[src/rtl/ppt_pulse_controller.sv]
// PPT firing pulse-train engine: count pulses of programmable width/period on a
// 2^E divided time base, with progress/completion status back to the register map.
module ppt_pulse_controller #(
    parameter int PRESC_W = 32
) (
    input  logic        clk,
    input  logic        rst,
    input  logic [4:0]  clk_div,
    input  logic [15:0] period,
    input  logic [15:0] width,
    input  logic [15:0] count,
    input  logic        run_ppt,
    output logic        pulse_out,
    output logic [15:0] count_done,
    output logic        done,
    output logic        busy
);

    // state  | meaning
    // S_IDLE | waiting for run_ppt; status from last run stays visible
    // S_RUN  | firing train in progress on the shadowed configuration
    // S_DONE | all periods fired; parked until run_ppt drops
    typedef enum logic [1:0] {S_IDLE, S_RUN, S_DONE} state_t;

    localparam logic [5:0] EXP_MAX = 6'(PRESC_W);

    state_t              r_state;
    logic [PRESC_W-1:0]  r_presc;
    logic [15:0]         r_tick_cnt;
    logic [15:0]         r_period;
    logic [15:0]         r_width;
    logic [15:0]         r_count;
    logic [5:0]          r_exp;
    logic                r_pulse;
    logic [15:0]         r_count_done;
    logic                r_done;
    logic                r_busy;

    logic [5:0]          w_exp_raw;
    logic [5:0]          w_exp;
    logic [PRESC_W-1:0]  w_presc_max;
    logic                w_tick;
    logic                w_period_end;
    logic [15:0]         w_tick_next;
    logic [15:0]         w_cd_inc;
    logic                w_last;

    always_comb begin
        w_exp_raw = {1'b0, clk_div} + 6'd1;
        w_exp     = (w_exp_raw > EXP_MAX) ? EXP_MAX : w_exp_raw;
        for (int i = 0; i < PRESC_W; i++) begin
            w_presc_max[i] = (i < int'(r_exp));
        end
        w_tick       = (r_presc == w_presc_max);
        w_period_end = w_tick && (r_tick_cnt == r_period - 16'd1);
        w_tick_next  = r_tick_cnt;
        if (w_tick) begin
            w_tick_next = w_period_end ? 16'd0 : r_tick_cnt + 16'd1;
        end
        w_cd_inc = r_count_done + 16'd1;
        w_last   = w_period_end && (w_cd_inc == r_count);
    end

    always_ff @(posedge clk) begin
        if (rst) begin
            r_state      <= S_IDLE;
            r_presc      <= '0;
            r_tick_cnt   <= '0;
            r_period     <= 16'd1;
            r_width      <= '0;
            r_count      <= '0;
            r_exp        <= 6'd1;
            r_pulse      <= 1'b0;
            r_count_done <= '0;
            r_done       <= 1'b0;
            r_busy       <= 1'b0;
        end else begin
            case (r_state)
                S_IDLE: begin
                    r_pulse <= 1'b0;
                    r_busy  <= 1'b0;
                    if (run_ppt) begin
                        r_period     <= (period == 16'd0) ? 16'd1 : period;
                        r_width      <= width;
                        r_count      <= count;
                        r_exp        <= w_exp;
                        r_count_done <= '0;
                        r_presc      <= '0;
                        r_tick_cnt   <= '0;
                        if (count == 16'd0) begin
                            r_state <= S_DONE;
                            r_done  <= 1'b1;
                        end else begin
                            r_state <= S_RUN;
                            r_done  <= 1'b0;
                            r_busy  <= 1'b1;
                            r_pulse <= (width != 16'd0);
                        end
                    end
                end
                S_RUN: begin
                    if (!run_ppt) begin
                        r_state <= S_IDLE;
                        r_pulse <= 1'b0;
                        r_busy  <= 1'b0;
                    end else begin
                        r_presc    <= w_tick ? '0 : r_presc + {{(PRESC_W-1){1'b0}}, 1'b1};
                        r_tick_cnt <= w_tick_next;
                        if (w_period_end) begin
                            r_count_done <= w_cd_inc;
                        end
                        if (w_last) begin
                            r_state <= S_DONE;
                            r_done  <= 1'b1;
                            r_busy  <= 1'b0;
                            r_pulse <= 1'b0;
                        end else begin
                            // pulse follows the tick count it will hold next cycle
                            r_pulse <= (w_tick_next < r_width);
                        end
                    end
                end
                S_DONE: begin
                    r_pulse <= 1'b0;
                    r_busy  <= 1'b0;
                    if (!run_ppt) begin
                        r_state <= S_IDLE;
                    end
                end
                default: r_state <= S_IDLE;
            endcase
        end
    end

    assign pulse_out  = r_pulse;
    assign count_done = r_count_done;
    assign done       = r_done;
    assign busy       = r_busy;

endmodule

[config.mk]
export PLATFORM = asap7
export DESIGN_NAME = ppt_pulse_controller
export DESIGN_NICKNAME = d
export VERILOG_FILES = /design/src/rtl/ppt_pulse_controller.sv
export SDC_FILE = /design/constraint.sdc
export NUM_CORES = 1
export LEC_CHECK = 0
export BUFFER_PORTS_ARGS = -buffer_cell BUFx2_ASAP7_75t_R
export CAP_MARGIN = 10
export CORE_MARGIN = 1.5
export CORE_UTILIZATION = 25
export CORNER = BC
export DETAILED_ROUTE_END_ITERATION = 16
export SYNTH_ARGS = -nofsm -noshare
export SYNTH_HDL_FRONTEND = slang
export SYNTH_SLANG_ARGS = --single-unit
[constraint.sdc]
# times in ps, capacitances in fF
create_clock -name clk -period 580 [get_ports clk]
set_input_delay 116 -clock clk [delete_from_list [all_inputs] [get_ports clk]]
set_output_delay 116 -clock clk [all_outputs]
set_load 2 [all_outputs]
Word level (Yosys, flattened, before mapping)
Index checks and enable logic that the tools add are counted.

Register bits: 123. Input bits: 56. Output and inout bits: 19. Word-level logic and storage cells: 110.

Add/sub/neg operators: 5. Magnitude comparators: 34. Equal/unequal tests: 11. Muxes and demuxes: 35. Reductions and logical operators: 14.

Operators by type and width (count): 2-to-1 mux 16 bit (7); < comparator 5 x 6 -> 1 bit (first input constant) (16); 2-to-1 mux 32 bit (3); one-hot mux 16 bit (2 select lines) (2); one-hot mux 32 bit (2 select lines) (1); < comparator 4 x 6 -> 1 bit (first input constant) (8); adder 16 x 1 -> 16 bit (second input constant) (2); adder 32 x 1 -> 32 bit (second input constant) (1); == test 16 bit (2); == test 32 bit (1); logical NOT 16 bit (2); < comparator 3 x 6 -> 1 bit (first input constant) (4); < comparator 16 bit (1); nonzero test 16 bit (1); subtractor 16 x 1 -> 16 bit (second input constant) (1); < comparator 1 x 6 -> 1 bit (first input constant) (2); < comparator 2 x 6 -> 1 bit (first input constant) (2); 2-to-1 mux 1 bit (12); 2-to-1 mux 2 bit (5); != test 2 bit (second input constant) (5); AND reduction 4 bit (2); adder 5 x 1 -> 6 bit (second input constant) (1); > comparator 6 bit (second input constant) (1); 2-to-1 mux 6 bit (1); 12 further kinds (16).

Longest topological paths before layout
Gate-level depths: netlist of run 1.

Depth in word-level cells: 9. Depth in mapped cells: 16. Gate-level depth less buffers: 12.

Worst setup path before layout of run 1
OpenSTA, ideal clock, no wires.

Path kind: register -> register. From: register r_presc[1]. To: register r_presc[25]. Setup time: 15.0 ps. Arrival: 407.3 ps. Required time: 565.0 ps. Slack: 157.6 ps. Cell stages (with the launch flop): 14. Path buffers: 1. Clock period less this slack: 422.4 ps. Path through: DFFHQNx1 > BUFx6f > OR4x1 > OR3x2 > OR3x1 > OR4x1 > OR2x2 > OR4x1 > OR3x2 > OR4x1 > OR4x1 > OR3x1 > XOR2x2 > AND2x2.

Cells in the longest elaborated chain, start to end: 4. Elaborated cells on any way between the ends: 5. Those cells by class: add/sub: 1; eq/ne: 1; mux: 3.

Ends and longest elaborated chain: from (decl) (line 28) `logic [PRESC_W-1:0] r_presc;`; from (signal assigned) (line 107) `r_presc <= w_tick ? '0 : r_presc + {{(PRESC_W-1){1'b0}}, 1'b1};`; adder 32 x 1 -> 32 bit / == test 32 bit (equally long branches) (line 107, 54); 2-to-1 mux 32 bit * (line 107); 2-to-1 mux 32 bit * (line 102) `if (!run_ppt) begin`; one-hot mux 32 bit (2 select lines) * (line 78) `case (r_state)`.

Mark *: on every way between the ends. The rest lies on a longest branch, timed or not. The select of a mux whose other input is x is not followed. A chain may end at the register's enable or synchronous reset.

Final worst setup path of run 1
From: register r_period[1]. To: register r_count_done[2], in the netlist count_done[2].

Cells in the longest elaborated chain, start to end: 5.

Ends and longest elaborated chain: from (decl) (line 30) `logic [15:0] r_period;`; from (signal assigned) (line 83) `r_period <= (period == 16'd0) ? 16'd1 : period;`; subtractor 16 x 1 -> 16 bit (line 55) `w_period_end = w_tick && (r_tick_cnt == r_period - 16'd1);`; == test 16 bit (line 55); logical AND 1 bit (line 55); != test 2 bit (no line); AND reduction 4 bit (no line); to (signal assigned) (line 110) `r_count_done <= w_cd_inc;`; to (decl) (line 35) `logic [15:0] r_count_done;`.

Every way passes these cells.

==> results, run 1 <==
- The flow ran to the end, and the final reports show no timing, DRC or antenna violations.
- The analysis attributes to cell leakage a power of just under 0.1 µW.
- Setup repair after global routing left no endpoint under its margin.
- The via count normalized by instance count is between 7 and 8.
- The via count of the first global-routing pass is just under 10k.
- After synthesis, the netlist uses around 40 different library cells.
- The post-CTS setup buffer count is 0.
- At the pin with the least slew margin, the transition time is 197 ps.
- The share of the clock period used by the worst path after layout is approximately 79%.
- Clock tree synthesis found a total of approximately 120 sinks.
- The filler cells instantiated in the layout total 2,382.
- The data arrival at the endpoint of the critical path is roughly 500 ps.
- The port buffer count is 74.
- At the end of the flow, the number of nets in the layout was 1,200.
- The cell count of the worst hold path is 2.
- The area taken by flip-flops and latches is between 30 and 40 µm².
- Sequential elements use between 20% and 30% of the synthesized area.
- The routed layout has 10.6k vias.
- The clock transition at the register clock pins on the worst setup and hold paths after CTS is between 9 and 10 ps.
- The number of nets still failing antenna checks after routing is 0.
- The worst setup margin is about 120 ps.
- For this run, the number of Yosys warnings is 1.
- Data on the critical path is required at its endpoint by about 620 ps.
- At the end of routability-driven placement, the weighted congestion stood at roughly 0.58.
- The final-report hold violation count is 0.
- For hold timing, the worst endpoint is done.
- Prior to clock tree synthesis, the placed netlist has a worst setup slack of around 130 ps.
- Measured in cells, the most critical reg-to-reg path has a length of 11.
- The detailed router put a total of roughly 1.3 mm of wire on M2.
- After global routing the overflow that remains totals 0.
- The worst setup path is of the register to register kind.
- The post-synthesis area per instance is 0.122 µm².
- The startpoint class of the critical path is a register.
- The area fraction in compound gates after synthesis is a little over a quarter.
- Measured along the x axis, the die boundary spans ~26 µm.
- The area of the die is 699 µm².
- By area the synthesized netlist is led by DFFHQNx1 26%, NAND2x1 6.3%, XNOR2x2 6.3%.
- STA classifies the critical path endpoint as a register.
- The cell area after layout is 150 µm².
- The first routing iteration left between 200 and 300 violations.
- The mapped netlist covers between 100 and 150 µm².
- The prevailing post-synth register cell is DFFHQNx1.
- The initial core utilization is between 20 and 30%.
- During I/O placement, the number of pins put on the boundary was 75.
- The adder and majority cell fraction of the synthesized area is 0.191%.
- The routed design has approximately 3.4 mm of wire.
- Sorting the synthesized cells by how often they occur yields 123 x DFFHQNx1, 99 x NAND2x1, 79 x INVx1.
- The cell area power density is ~7200 nW/µm².
- The cell sitting at the root of the clock tree is a BUFx8.
- The floorplan has 86 rows.
- The HPWL after detailed placement is 2.57 mm.
- The synthesized net count is about 1.2k.
- The count of H-tree levels built during CTS is 4.
- The xor and xnor fraction of the mapped netlist area is around a tenth.
- The clock reaches the later pin of the worst-skew pair after just over 60 ps.
- The startpoint identified for the worst hold timing path is done.
- The hold-fix buffer count after cts is 0.
- The post-route setup TNS is 0 ps.
- The number of antenna cells inserted is 0.
- Across the VDD grid, the largest voltage drop is 2.92 mV.
- The setup violation total in the final timing report is 0.
- Detailed routing placed a total of between 200 and 250 µm of wire on M4.
- The M3 wire length is 1.76 mm.
- Of all nets on the critical path, the largest fanout is 19.
- The startpoint identified for the worst register-to-register timing path is r_period[1].
- On the final layout, the worst clock skew is 5.94 ps.
- The total area of multi-input combinational cells is roughly 92 µm².
- After detailed placement, the total cell area comes to around 140 µm².
- The height of the die is roughly 26 µm.
- The worst hold path class is register to register.
- The total area inside the core boundary comes to between 500 and 600 µm².
- The number of slew-limit violations in the final report came to 0.
- After Yosys synthesis, and, or, nand and nor cells account for 30.7% of the synthesized area.
- In this run the deepest clock path goes through 2 buffers.
- After detailed routing, the number of remaining DRC violations is 0.
- The worst register-to-register path has a setup slack of approximately 120 ps.
- The relative max-transition margin is around 39%.
- The signed area change from the synthesized netlist to the final layout is 9.08%.
- The number of buffers inserted during clock tree synthesis is 17.
- In the post-synthesis netlist, the cell with the most instances is DFFHQNx1.
- The instance count of the mapped netlist is roughly 1.1k.
- For this run, the top clock speed supported by timing is between 2 and 2.5 GHz.
- The biggest area contributor in the post-synthesis netlist is DFFHQNx1.
- The fraction of synthesized cell area taken by the top area cell type is between 20% and 30%.
- The CTS tree is built.
- In this run the critical register-to-register path is captured at count_done[2].
- For this run, the total global-route usage over all layers was measured as 5.77%.
- The synthesized design contains around 120 register bits.
- The clock period minus final worst setup slack is 460 ps.
- The post-cts repair resize count is 0.
- The number of iterations in the first detailed-routing pass is 4.
- Measured on the finished design, the core utilization comes to around 28%.
- The first global-routing pass estimated a little over 5 mm of wire.
- Cells with a size suffix above 1 make up roughly 35% of the layout.
- For this run, asynchronously set or reset flops after synthesis account for 0%.
- Entering global routing, the biggest net connects between 60 and 70 pins.
- Max-cap violations in this run came to 0.
- The dominant combinational cell family by area after synthesis is simple AND/OR/NAND/NOR gates.
- After detailed routing, the average wire length per cell comes to 2.56 µm.
## cell type report
cell class / instances / share of cell area (%)
Clock buffer: 25 / 4.51
Clock inverter: 7 / 0.389
Inverter: 79 / 2.31
Multi-Input combinational cell: 843 / 61.5
Sequential cell: 123 / 23.9
Tap cell: 172 / 3.35
Timing Repair Buffer: 80 / 3.99
## layer usage
layer	global-route usage [%]	part of all wire, %
M7	0	0
M6	0	0
M5	1.71	3.6
M4	1.56	6.8
M3	12.4	52
M2	12.2	38
## cells by family after synthesis
family | Yosys count
AO/OA/AOI/OAI | 310
adder cells (fa/ha/maj) | 2
flip-flops | 123
XOR/XNOR | 86
buffers and inverters | 159
AND/OR/NAND/NOR | 445
## stage by stage
| step | hold slack [ps] | power (µW) | std cells |
|---|---|---|---|
| floorplan | 43.4 | 557 | 1125 |
| global placement | 45.3 | 585 | 1297 |
| detailed placement | 45.2 | 586 | 1297 |
| CTS | 45.8 | 1090 | 1329 |
| global route | 47.1 | 1110 | 1329 |
| finish | 45.6 | 1080 | 1329 |
## registers in the layout (all words and copies together) (netlist names)
name / count
busy: 1
count_done: 16
done: 1
pulse_out: 1
r_count: 16
r_exp: 6
r_period: 16
r_presc: 32
r_state: 2
r_tick_cnt: 16
r_width: 16
## where the power goes
group          switching (µW)  internal (µW)  leakage (µW)  total (µW)
sequential               26.5            340        0.0200         367
combinational             102            111        0.0720         213
clock                     167            335       0.00710         502
## how the worst max path moves through the flow
| stage | slack, ps | startpoint | depth (start not counted) | to |
|---|---|---|---|---|
| finish | 120 | r_period[1] | 11 | count_done[2] |
| global route | 111 | r_period[1] | 11 | count_done[9] |
| CTS | 125 | r_exp[3] | 11 | count_done[2] |
| detailed placement | 129 | r_period[1] | 12 | pulse_out |
| global placement | 133 | r_exp[3] | 13 | pulse_out |
| floorplan | 158 | r_presc[1] | 13 | r_presc[25] |
## critical path, cell delays in order, from the launching register on
cell and delay (ps):
DFFHQNx1 51, AND5x1 77, AND4x1 45, XNOR2x2 27
AND4x1 22, AND5x1 38, AND3x1 45, OA21x2 42
NAND2x1 33, OR4x1 32, OA21x2 14, NOR2x1 7
## placed cells by master (no fill, tap or decap), drive strengths merged, types with 8 or more instances in the layout
master	count
DFFHQN	123
BUF	105
NAND2	99
INV	86
AO21	72
OR3	68
OA211	67
XNOR2	54
AND2	50
OA21	49
AOI21	44
AND3	42
OR4	41
NOR2	37
XOR2	32
AND4	30
OR2	28
OAI21	24
OR5	18
AND5	15
AOI211	10
NOR3	9
NAND3	8
(Power assumes the default switching activity.)
==> inputs of run 2 (changes only) <==
==> constraint.sdc (replaced) <==
# times in ps, capacitances in fF
create_clock -name clk -period 370 [get_ports clk]
set_input_delay 74 -clock clk [delete_from_list [all_inputs] [get_ports clk]]
set_output_delay 74 -clock clk [all_outputs]
set_load 2 [all_outputs]
==> results, run 2 (synthesis gave the netlist of run 1 again) <==
- The run finished, with violations left.
- The checks that failed: setup timing.
- The cell count of the worst hold path is 2 (unchanged).
- The largest register by flop count is r_presc.
- The critical path in this run is classified as register to register.
- The post-place instance area is 158 µm² (+11%).
- The flip-flop count of the largest register, all copies and words added is 32 (unchanged).
- The number of non-filler instances in the completed layout is 1,501 (+13%).
- In the layout the commonest cells are 150 x BUFx3, 121 x DFFHQNx1, 97 x NAND2x1, 79 x INVx1, 77 x BUFx2.
- The number of slew-limit violations in the final report came to 0 (unchanged).
- The worst setup margin is -8.69 ps (-129 ps).
- The relative max-transition margin is 52.3% (+14 points).
- The count of H-tree levels built during CTS was 4 (unchanged).
- The final-report hold violation count is 0 (unchanged).
- The root cell of the clock tree is BUFx8.
- The initial core utilization came to 25.3% (unchanged).
- The total design power is 1730 µW (+60%).
- The filler cell count in the final layout is 2,404 (+0.92%).
- The area of the die is 699 µm² (unchanged).
- The cell area power density is 10,300 nW/µm² (+43%).
- The number of buffers inserted during clock tree synthesis is 17 (unchanged).
- The cell area after layout is 167 µm² (+11%).
- The final clock skew came to 7.35 ps (+1.41 ps).
- The x dimension of the die is 26.4 µm (unchanged).
- From synthesis to final layout, the design area changed by 21.6%.
- The share of post-route cells with drive strength above 1 is 44.8% (+9.3 points).
- The number of placed cells counting well taps was 1,459 (+12%).
- The via count of the first global-routing pass is 10.2k (+6.0%).
- The number of antenna cells inserted is 0 (unchanged).
- The number of core rows is 86 (unchanged).
- The maximum resistive drop on vdd came to 3.93 mV (+35%).
- Setup repair after global routing could not meet its margin everywhere.
- The global router's overall resource usage is 6.05% (+0.28 points).
- The CTS tree is built.
- The via count normalized by instance count is 7.59 (-5.1%).
- The count of maximum capacitance violations came to 0 (unchanged).
- The required arrival time at the worst endpoint was 426 ps (-199 ps).
- The pin slew with the least headroom to its limit was 153 ps (-43.9 ps).
- The data arrival at the endpoint of the critical path came to 434 ps (-70 ps).
- The core footprint was 543 µm² (unchanged).
- The number of buffers on the longest clock path was 2 (unchanged).
- The per-cell routed wire length is 2.35 µm (-8.3%).
- The category of the worst setup path capture point is a register.
- The post-layout net count is 1,372 (+14%).
- The setup violation total in the final timing report is 3 (+3).
- The worst hold path class is input port to register.
- The achievable clock frequency is 2.64 GHz (+21%).
- The utilization of the core after routing is 30.8% (+3.2 points).
- The number of DRC violations after detailed routing came to 0 (unchanged).
- The number of nets still failing antenna checks after routing is 0 (unchanged).
- The worst reg2reg path depth is 14 (+3).
- The startpoint class of the critical path is a register.
- The port buffer count is 74 (unchanged).
- The I/O pin count is 75 (unchanged).
- The clock net sink count is 123 (unchanged).
- The hold-fix buffer count after cts is 0 (unchanged).
- The violation count after the first detailed-route iteration is 198 (-30%).
- The later-pin clock latency in the skew report is 62 ps (about the same).
- The maximum fanout encountered on the critical timing path came to 7 (-12).
- The total vias in the final route is 11.4k (+7.2%).
- The overall routed net length is 3.53 mm (+3.5%).
- The height of the die was 26.4 µm (unchanged).
- The leakage dissipation is 0.123 µW (+24%).
- The half-perimeter wire length after detailed placement is 2.74 mm (+6.3%).
- The leftover overflow at the end of global routing came to 0 (unchanged).
- Leaving out fill and tap cells, the most frequent cell in the layout is BUFx3.
- The global-route wire length before repair is 5.42 mm (+5.3%).
- The final RePlAce weighted congestion was 0.592 (+2.9%).
- The clock period minus final worst setup slack came to 379 ps (-81.1 ps).
- The pin count of the biggest net entering global routing is 64 (unchanged).
- The number of iterations in the first detailed-routing pass was 4 (unchanged).
- The share of the clock period used by the worst path after layout came to 102% (+23 points).
- The clock transition at the register clock pins on the worst setup and hold paths after CTS was 10 ps (about the same).
## run 2: cell types whose count changed in the layout (fill, tap and decap cells not counted), moves of 4 or more
cell    before  now
BUFx6f       1   25
BUFx3        5  150
AND5x2       0    4
AND5x1      15   11
## run 2: per-stage QoR
step                      hold WS (ps)  worst slack (ps)  setup TNS (ps)
after floorplan                   43.4             -45.4            -328
after global placement            45.1             -20.5           -48.8
after detailed placement          45.1             -18.7           -60.2
after CTS                         24.8             -8.36           -8.36
after global routing              27.0             -14.5           -52.0
final                             30.4             -8.69           -11.7
## run 2: what timing repair did
item	in CTS	in global routing
pin swaps	11	16
setup endpoints to repair	9	13
setup buffers	5	4
gates cloned	1	0
gates resized for setup	14	5
## run 2: critical path, stage by stage (launching register included)
cell and delay [ps]:
DFFHQNx2 54, BUFx6f 20, OR2x6 20, OA21x2 20, XNOR2x2 21, AND5x1 34, AND4x2 35, BUFx3 17
AND4x1 21, OA22x2 21, AO32x1 24, AO32x1 23, AOI211x1 16, AO211x2 19, OA211x2 26
## run 2: worst paths after layout
check | startpoint | to | slack (ps)
max | r_exp[4] | pulse_out | -9
min | run_ppt | r_state[1] | 30
max reg2reg | r_exp[4] | pulse_out | -9
min reg2reg | done | done | 46
## run 2: power breakdown
| part | internal [µW] | leakage (µW) | switching [µW] |
|---|---|---|---|
| combinational | 221 | 0.0957 | 192 |
| sequential | 533 | 0.0201 | 22.5 |
| clock | 494 | 0.00675 | 263 |
| total | 1250 | 0.123 | 478 |
## run 2: layer usage
metal | wire length (µm) | up-vias | GRT usage [%]
M5 | 84 | 0 | 1.73
M1 | - | 4433 | -
M3 | 1650 | 645 | 11.6
M7 | 0 | - | 0
M4 | 338 | 63 | 1.70
M2 | 1450 | 6247 | 14.5
M6 | 0 | 0 | 0
## run 2: area by class of cell
| cell class | instances | area [µm²] | share of cell area [%] |
|---|---|---|---|
| clock buffers | 25 | 6.39 | 3.82 |
| clock inverters | 7 | 0.642 | 0.384 |
| inverters | 79 | 3.46 | 2.07 |
| multi-input cells | 843 | 93.2 | 55.8 |
| flip-flops and latches | 123 | 35.9 | 21.5 |
| well taps | 172 | 5.02 | 3.00 |
| repair buffers | 252 | 22.5 | 13.5 |
==> inputs of run 3 (changes only) <==
--- a/config.mk
+++ b/config.mk
@@ -10,7 +10,9 @@
 export CORE_MARGIN = 1.5
 export CORE_UTILIZATION = 25
 export CORNER = BC
+export CTS_BUF_LIST = BUFx8_ASAP7_75t_R
 export DETAILED_ROUTE_END_ITERATION = 16
+export PLACE_DENSITY = 0.43
 export SYNTH_ARGS = -nofsm -noshare
 export SYNTH_HDL_FRONTEND = slang
 export SYNTH_SLANG_ARGS = --single-unit
==> results, run 3 (synthesis gave the netlist of run 1 again) <==
- The total vias in the final route came to 11.2k (-1.4%).
- The leading cell type in the layout, fill and taps excluded is BUFx3.
- The root cell of the clock tree is BUFx8.
- The category of the worst setup path capture point is a register.
- The total area of multi-input combinational cells came to 93.0 µm² (-0.22%).
- The port buffer count is 74 (unchanged).
- The share of post-route cells with drive strength above 1 was 45.0% (+0.18 points).
- The number of buffers on the longest clock path was 2 (unchanged).
- The leakage dissipation is 0.121 µW (-1.5%).
- The final clock skew is 4.66 ps (-2.70 ps).
- The clock net sink count was 123 (unchanged).
- Setup repair after global routing could not meet its margin everywhere.
- The area taken by flip-flops and latches is 35.9 µm² (unchanged).
- The initial core utilization is 25.3% (unchanged).
- For this design, the slowest cell found on the critical path is DFFHQNx2.
- The core footprint was 543 µm² (unchanged).
- The maximum resistive drop on vdd is 2.39 mV (-39%).
- The later-pin clock latency in the skew report is 52 ps (-10 ps).
- The required arrival time at the worst endpoint is 418 ps (-8 ps).
- The M4 wire length is 224 µm (-34%).
- The maximum fanout encountered on the critical timing path was 9 (+2).
- The number of DRC violations after detailed routing is 0 (unchanged).
- The area growth from synthesis to layout is 20.1%.
- Among the stages of the critical path, the cell type that occurs most often is BUFx3.
- The clock period minus final worst setup slack was 379 ps (+0.0867 ps).
- The filler cell count in the final layout is 2,595 (+7.9%).
- The count of H-tree levels built during CTS was 4 (unchanged).
- In the layout the commonest cells are 161 x BUFx3, 121 x DFFHQNx1, 96 x NAND2x1, 81 x INVx1, 74 x BUFx2.
- The worst reg-to-reg setup slack came to -9 ps (about the same).
- The pin slew with the least headroom to its limit came to 171 ps (+17.9 ps).
- The flip-flop count of the largest register, all copies and words added is 32 (unchanged).
- The cell area power density is 8840 nW/µm² (-14%).
- TritonCTS built the clock tree.
- The overall routed net length is 3.79 mm (+7.5%).
- The pin count of the biggest net entering global routing came to 71 (+11%).
- The final reports fail on setup timing.
- The relative max-transition margin was 46.7% (-5.6 points).
- The number of iterations in the first detailed-routing pass was 4 (unchanged).
- The final RePlAce weighted congestion is 0.571 (-3.6%).
- The number of buffers inserted during clock tree synthesis was 17 (unchanged).
- The global-route wire length before repair came to 5.73 mm (+5.7%).
- The critical path goes through BUFx6f -> BUFx3 -> NAND2x2 -> BUFx3 -> OR3x1 -> AND5x1 -> BUFx3 -> AND4x1 -> AND3x1 -> AO21x1 -> AND3x1 -> XOR2x2 -> OA211x2 -> AOI211x1 -> AO211x2 -> OA211x2.
- The post-layout net count is 1,380 (+0.58%).
- The hold-fix buffer count after cts was 0 (unchanged).
- The number of core rows came to 86 (unchanged).
- The startpoint class of the critical path is a register.
- The M3 wire length is 1.77 mm (+7.4%).
- The number of slew-limit violations in the final report is 0 (unchanged).
- The worst hold path class is input port to register.
- The maximum cell stage delay along the critical path is 53 ps (about the same).
- The data arrival at the endpoint of the critical path was 426 ps (-8 ps).
- The leftover overflow at the end of global routing came to 0 (unchanged).
- The worst setup margin is -8.78 ps (-0.0867 ps).
- The category of the most critical setup path is register to register.
- The per-cell routed wire length was 2.51 µm (+7.0%).
- The total routed wire length on the M2 layer is 1.71 mm (+18%).
- The achievable clock frequency is 2.64 GHz (about the same).
- The height of the die is 26.4 µm (unchanged).
- The number of nets still failing antenna checks after routing is 0 (unchanged).
- The x dimension of the die came to 26.4 µm (unchanged).
- The via count of the first global-routing pass is 10.3k (+0.29%).
- The violation count after the first detailed-route iteration is 210 (+6.1%).
- The flow ran to the end, but the final reports show violations.
- r_presc holds more flip-flops than any other register.
- The via count normalized by instance count is 7.44 (-1.9%).
- The number of antenna cells inserted is 0 (unchanged).
- The setup violation total in the final timing report came to 1 (-2).
- The total design power is 1460 µW (-15%).
- The half-perimeter wire length after detailed placement is 2.93 mm (+6.9%).
- The share of the clock period used by the worst path after layout is 102% (about the same).
- The global router's overall resource usage was 6.56% (+0.51 points).
- The clock transition at the register clock pins on the worst setup and hold paths after CTS came to 13 ps (+3 ps).
- The post-route setup TNS is -8.78 ps (+2.91 ps).
- The area of the die is 699 µm² (unchanged).
- The I/O pin count is 75 (unchanged).
- The count of maximum capacitance violations came to 0 (unchanged).
- The final-report hold violation count is 0 (unchanged).
==> run 3: changes by cell type in the layout (fill, tap and decap cells not counted), moves of 3 or more <==
cell,before,now
BUFx4f,6,0
BUFx2,77,74
BUFx8,1,19
BUFx3,150,161
BUFx16f,16,0
==> run 3: worst paths after layout <==
check             startpoint          to  depth (start not counted)
setup / recovery    r_exp[4]   pulse_out                         16
setup reg to reg    r_exp[4]   pulse_out                         16
hold / removal       run_ppt  r_state[1]                          2
hold reg to reg         done        done                          2
==> run 3: stage by stage <==
step	cell area [µm²]	std cells	setup WS [ps]	utilization (%)	hold WS (ps)
after floorplan	138	1125	-45.4	-	43.4
after global placement	159	1468	-21.1	29.2	45.0
after detailed placement	159	1468	-22.0	29.2	45.1
after CTS	164	1505	-10.6	30.3	33.3
after global routing	165	1509	-18.9	30.4	33.2
final	165	1509	-8.78	30.4	37.5
==> run 3: cell type report <==
cell class                 instances  share of cell area (%)
multi-input combinational        843                    56.4
sequential                       123                    21.8
timing repair buffer             260                    14.0
tap                              172                    3.04
inverter                          79                    2.09
clock buffer                      19                    2.02
clock inverter                    13                   0.707
==> run 3: layer usage <==
layer | GRT usage [%] | part of all wire, % | vias to the layer above
M4 | 1.83 | 5.9 | 62
M6 | 0 | 0 | 0
M3 | 12.6 | 47 | 425
M2 | 15.8 | 45 | 6291
M7 | 0 | 0 | -
M1 | - | - | 4449
M5 | 1.70 | 2.2 | 0
==> run 3: report_power, final <==
part / switching (µW) / total (µW) / internal (µW)
Sequential: 22.0 / 553 / 531
Combinational: 193 / 414 / 221
Clock: 238 / 492 / 254
Total: 453 / 1460 / 1010
==> run 3: timing repair <==
action | 4_1_cts | 5_1_grt
pin swaps | 10 | 10
endpoints found under the setup margin | 11 | 15
setup buffers | 5 | 4
resized for setup | 15 | 5
gates cloned | 0 | 0
==> run 3: critical path, delay by kind of cell (launching register included) <==
family,cells,cell delay [ps]
AOI/OAI and AO/OA,5,94
buffers and inverters,4,73
xor gates and xnor gates,1,27
DFF,1,53
and+or+nand+nor,6,123
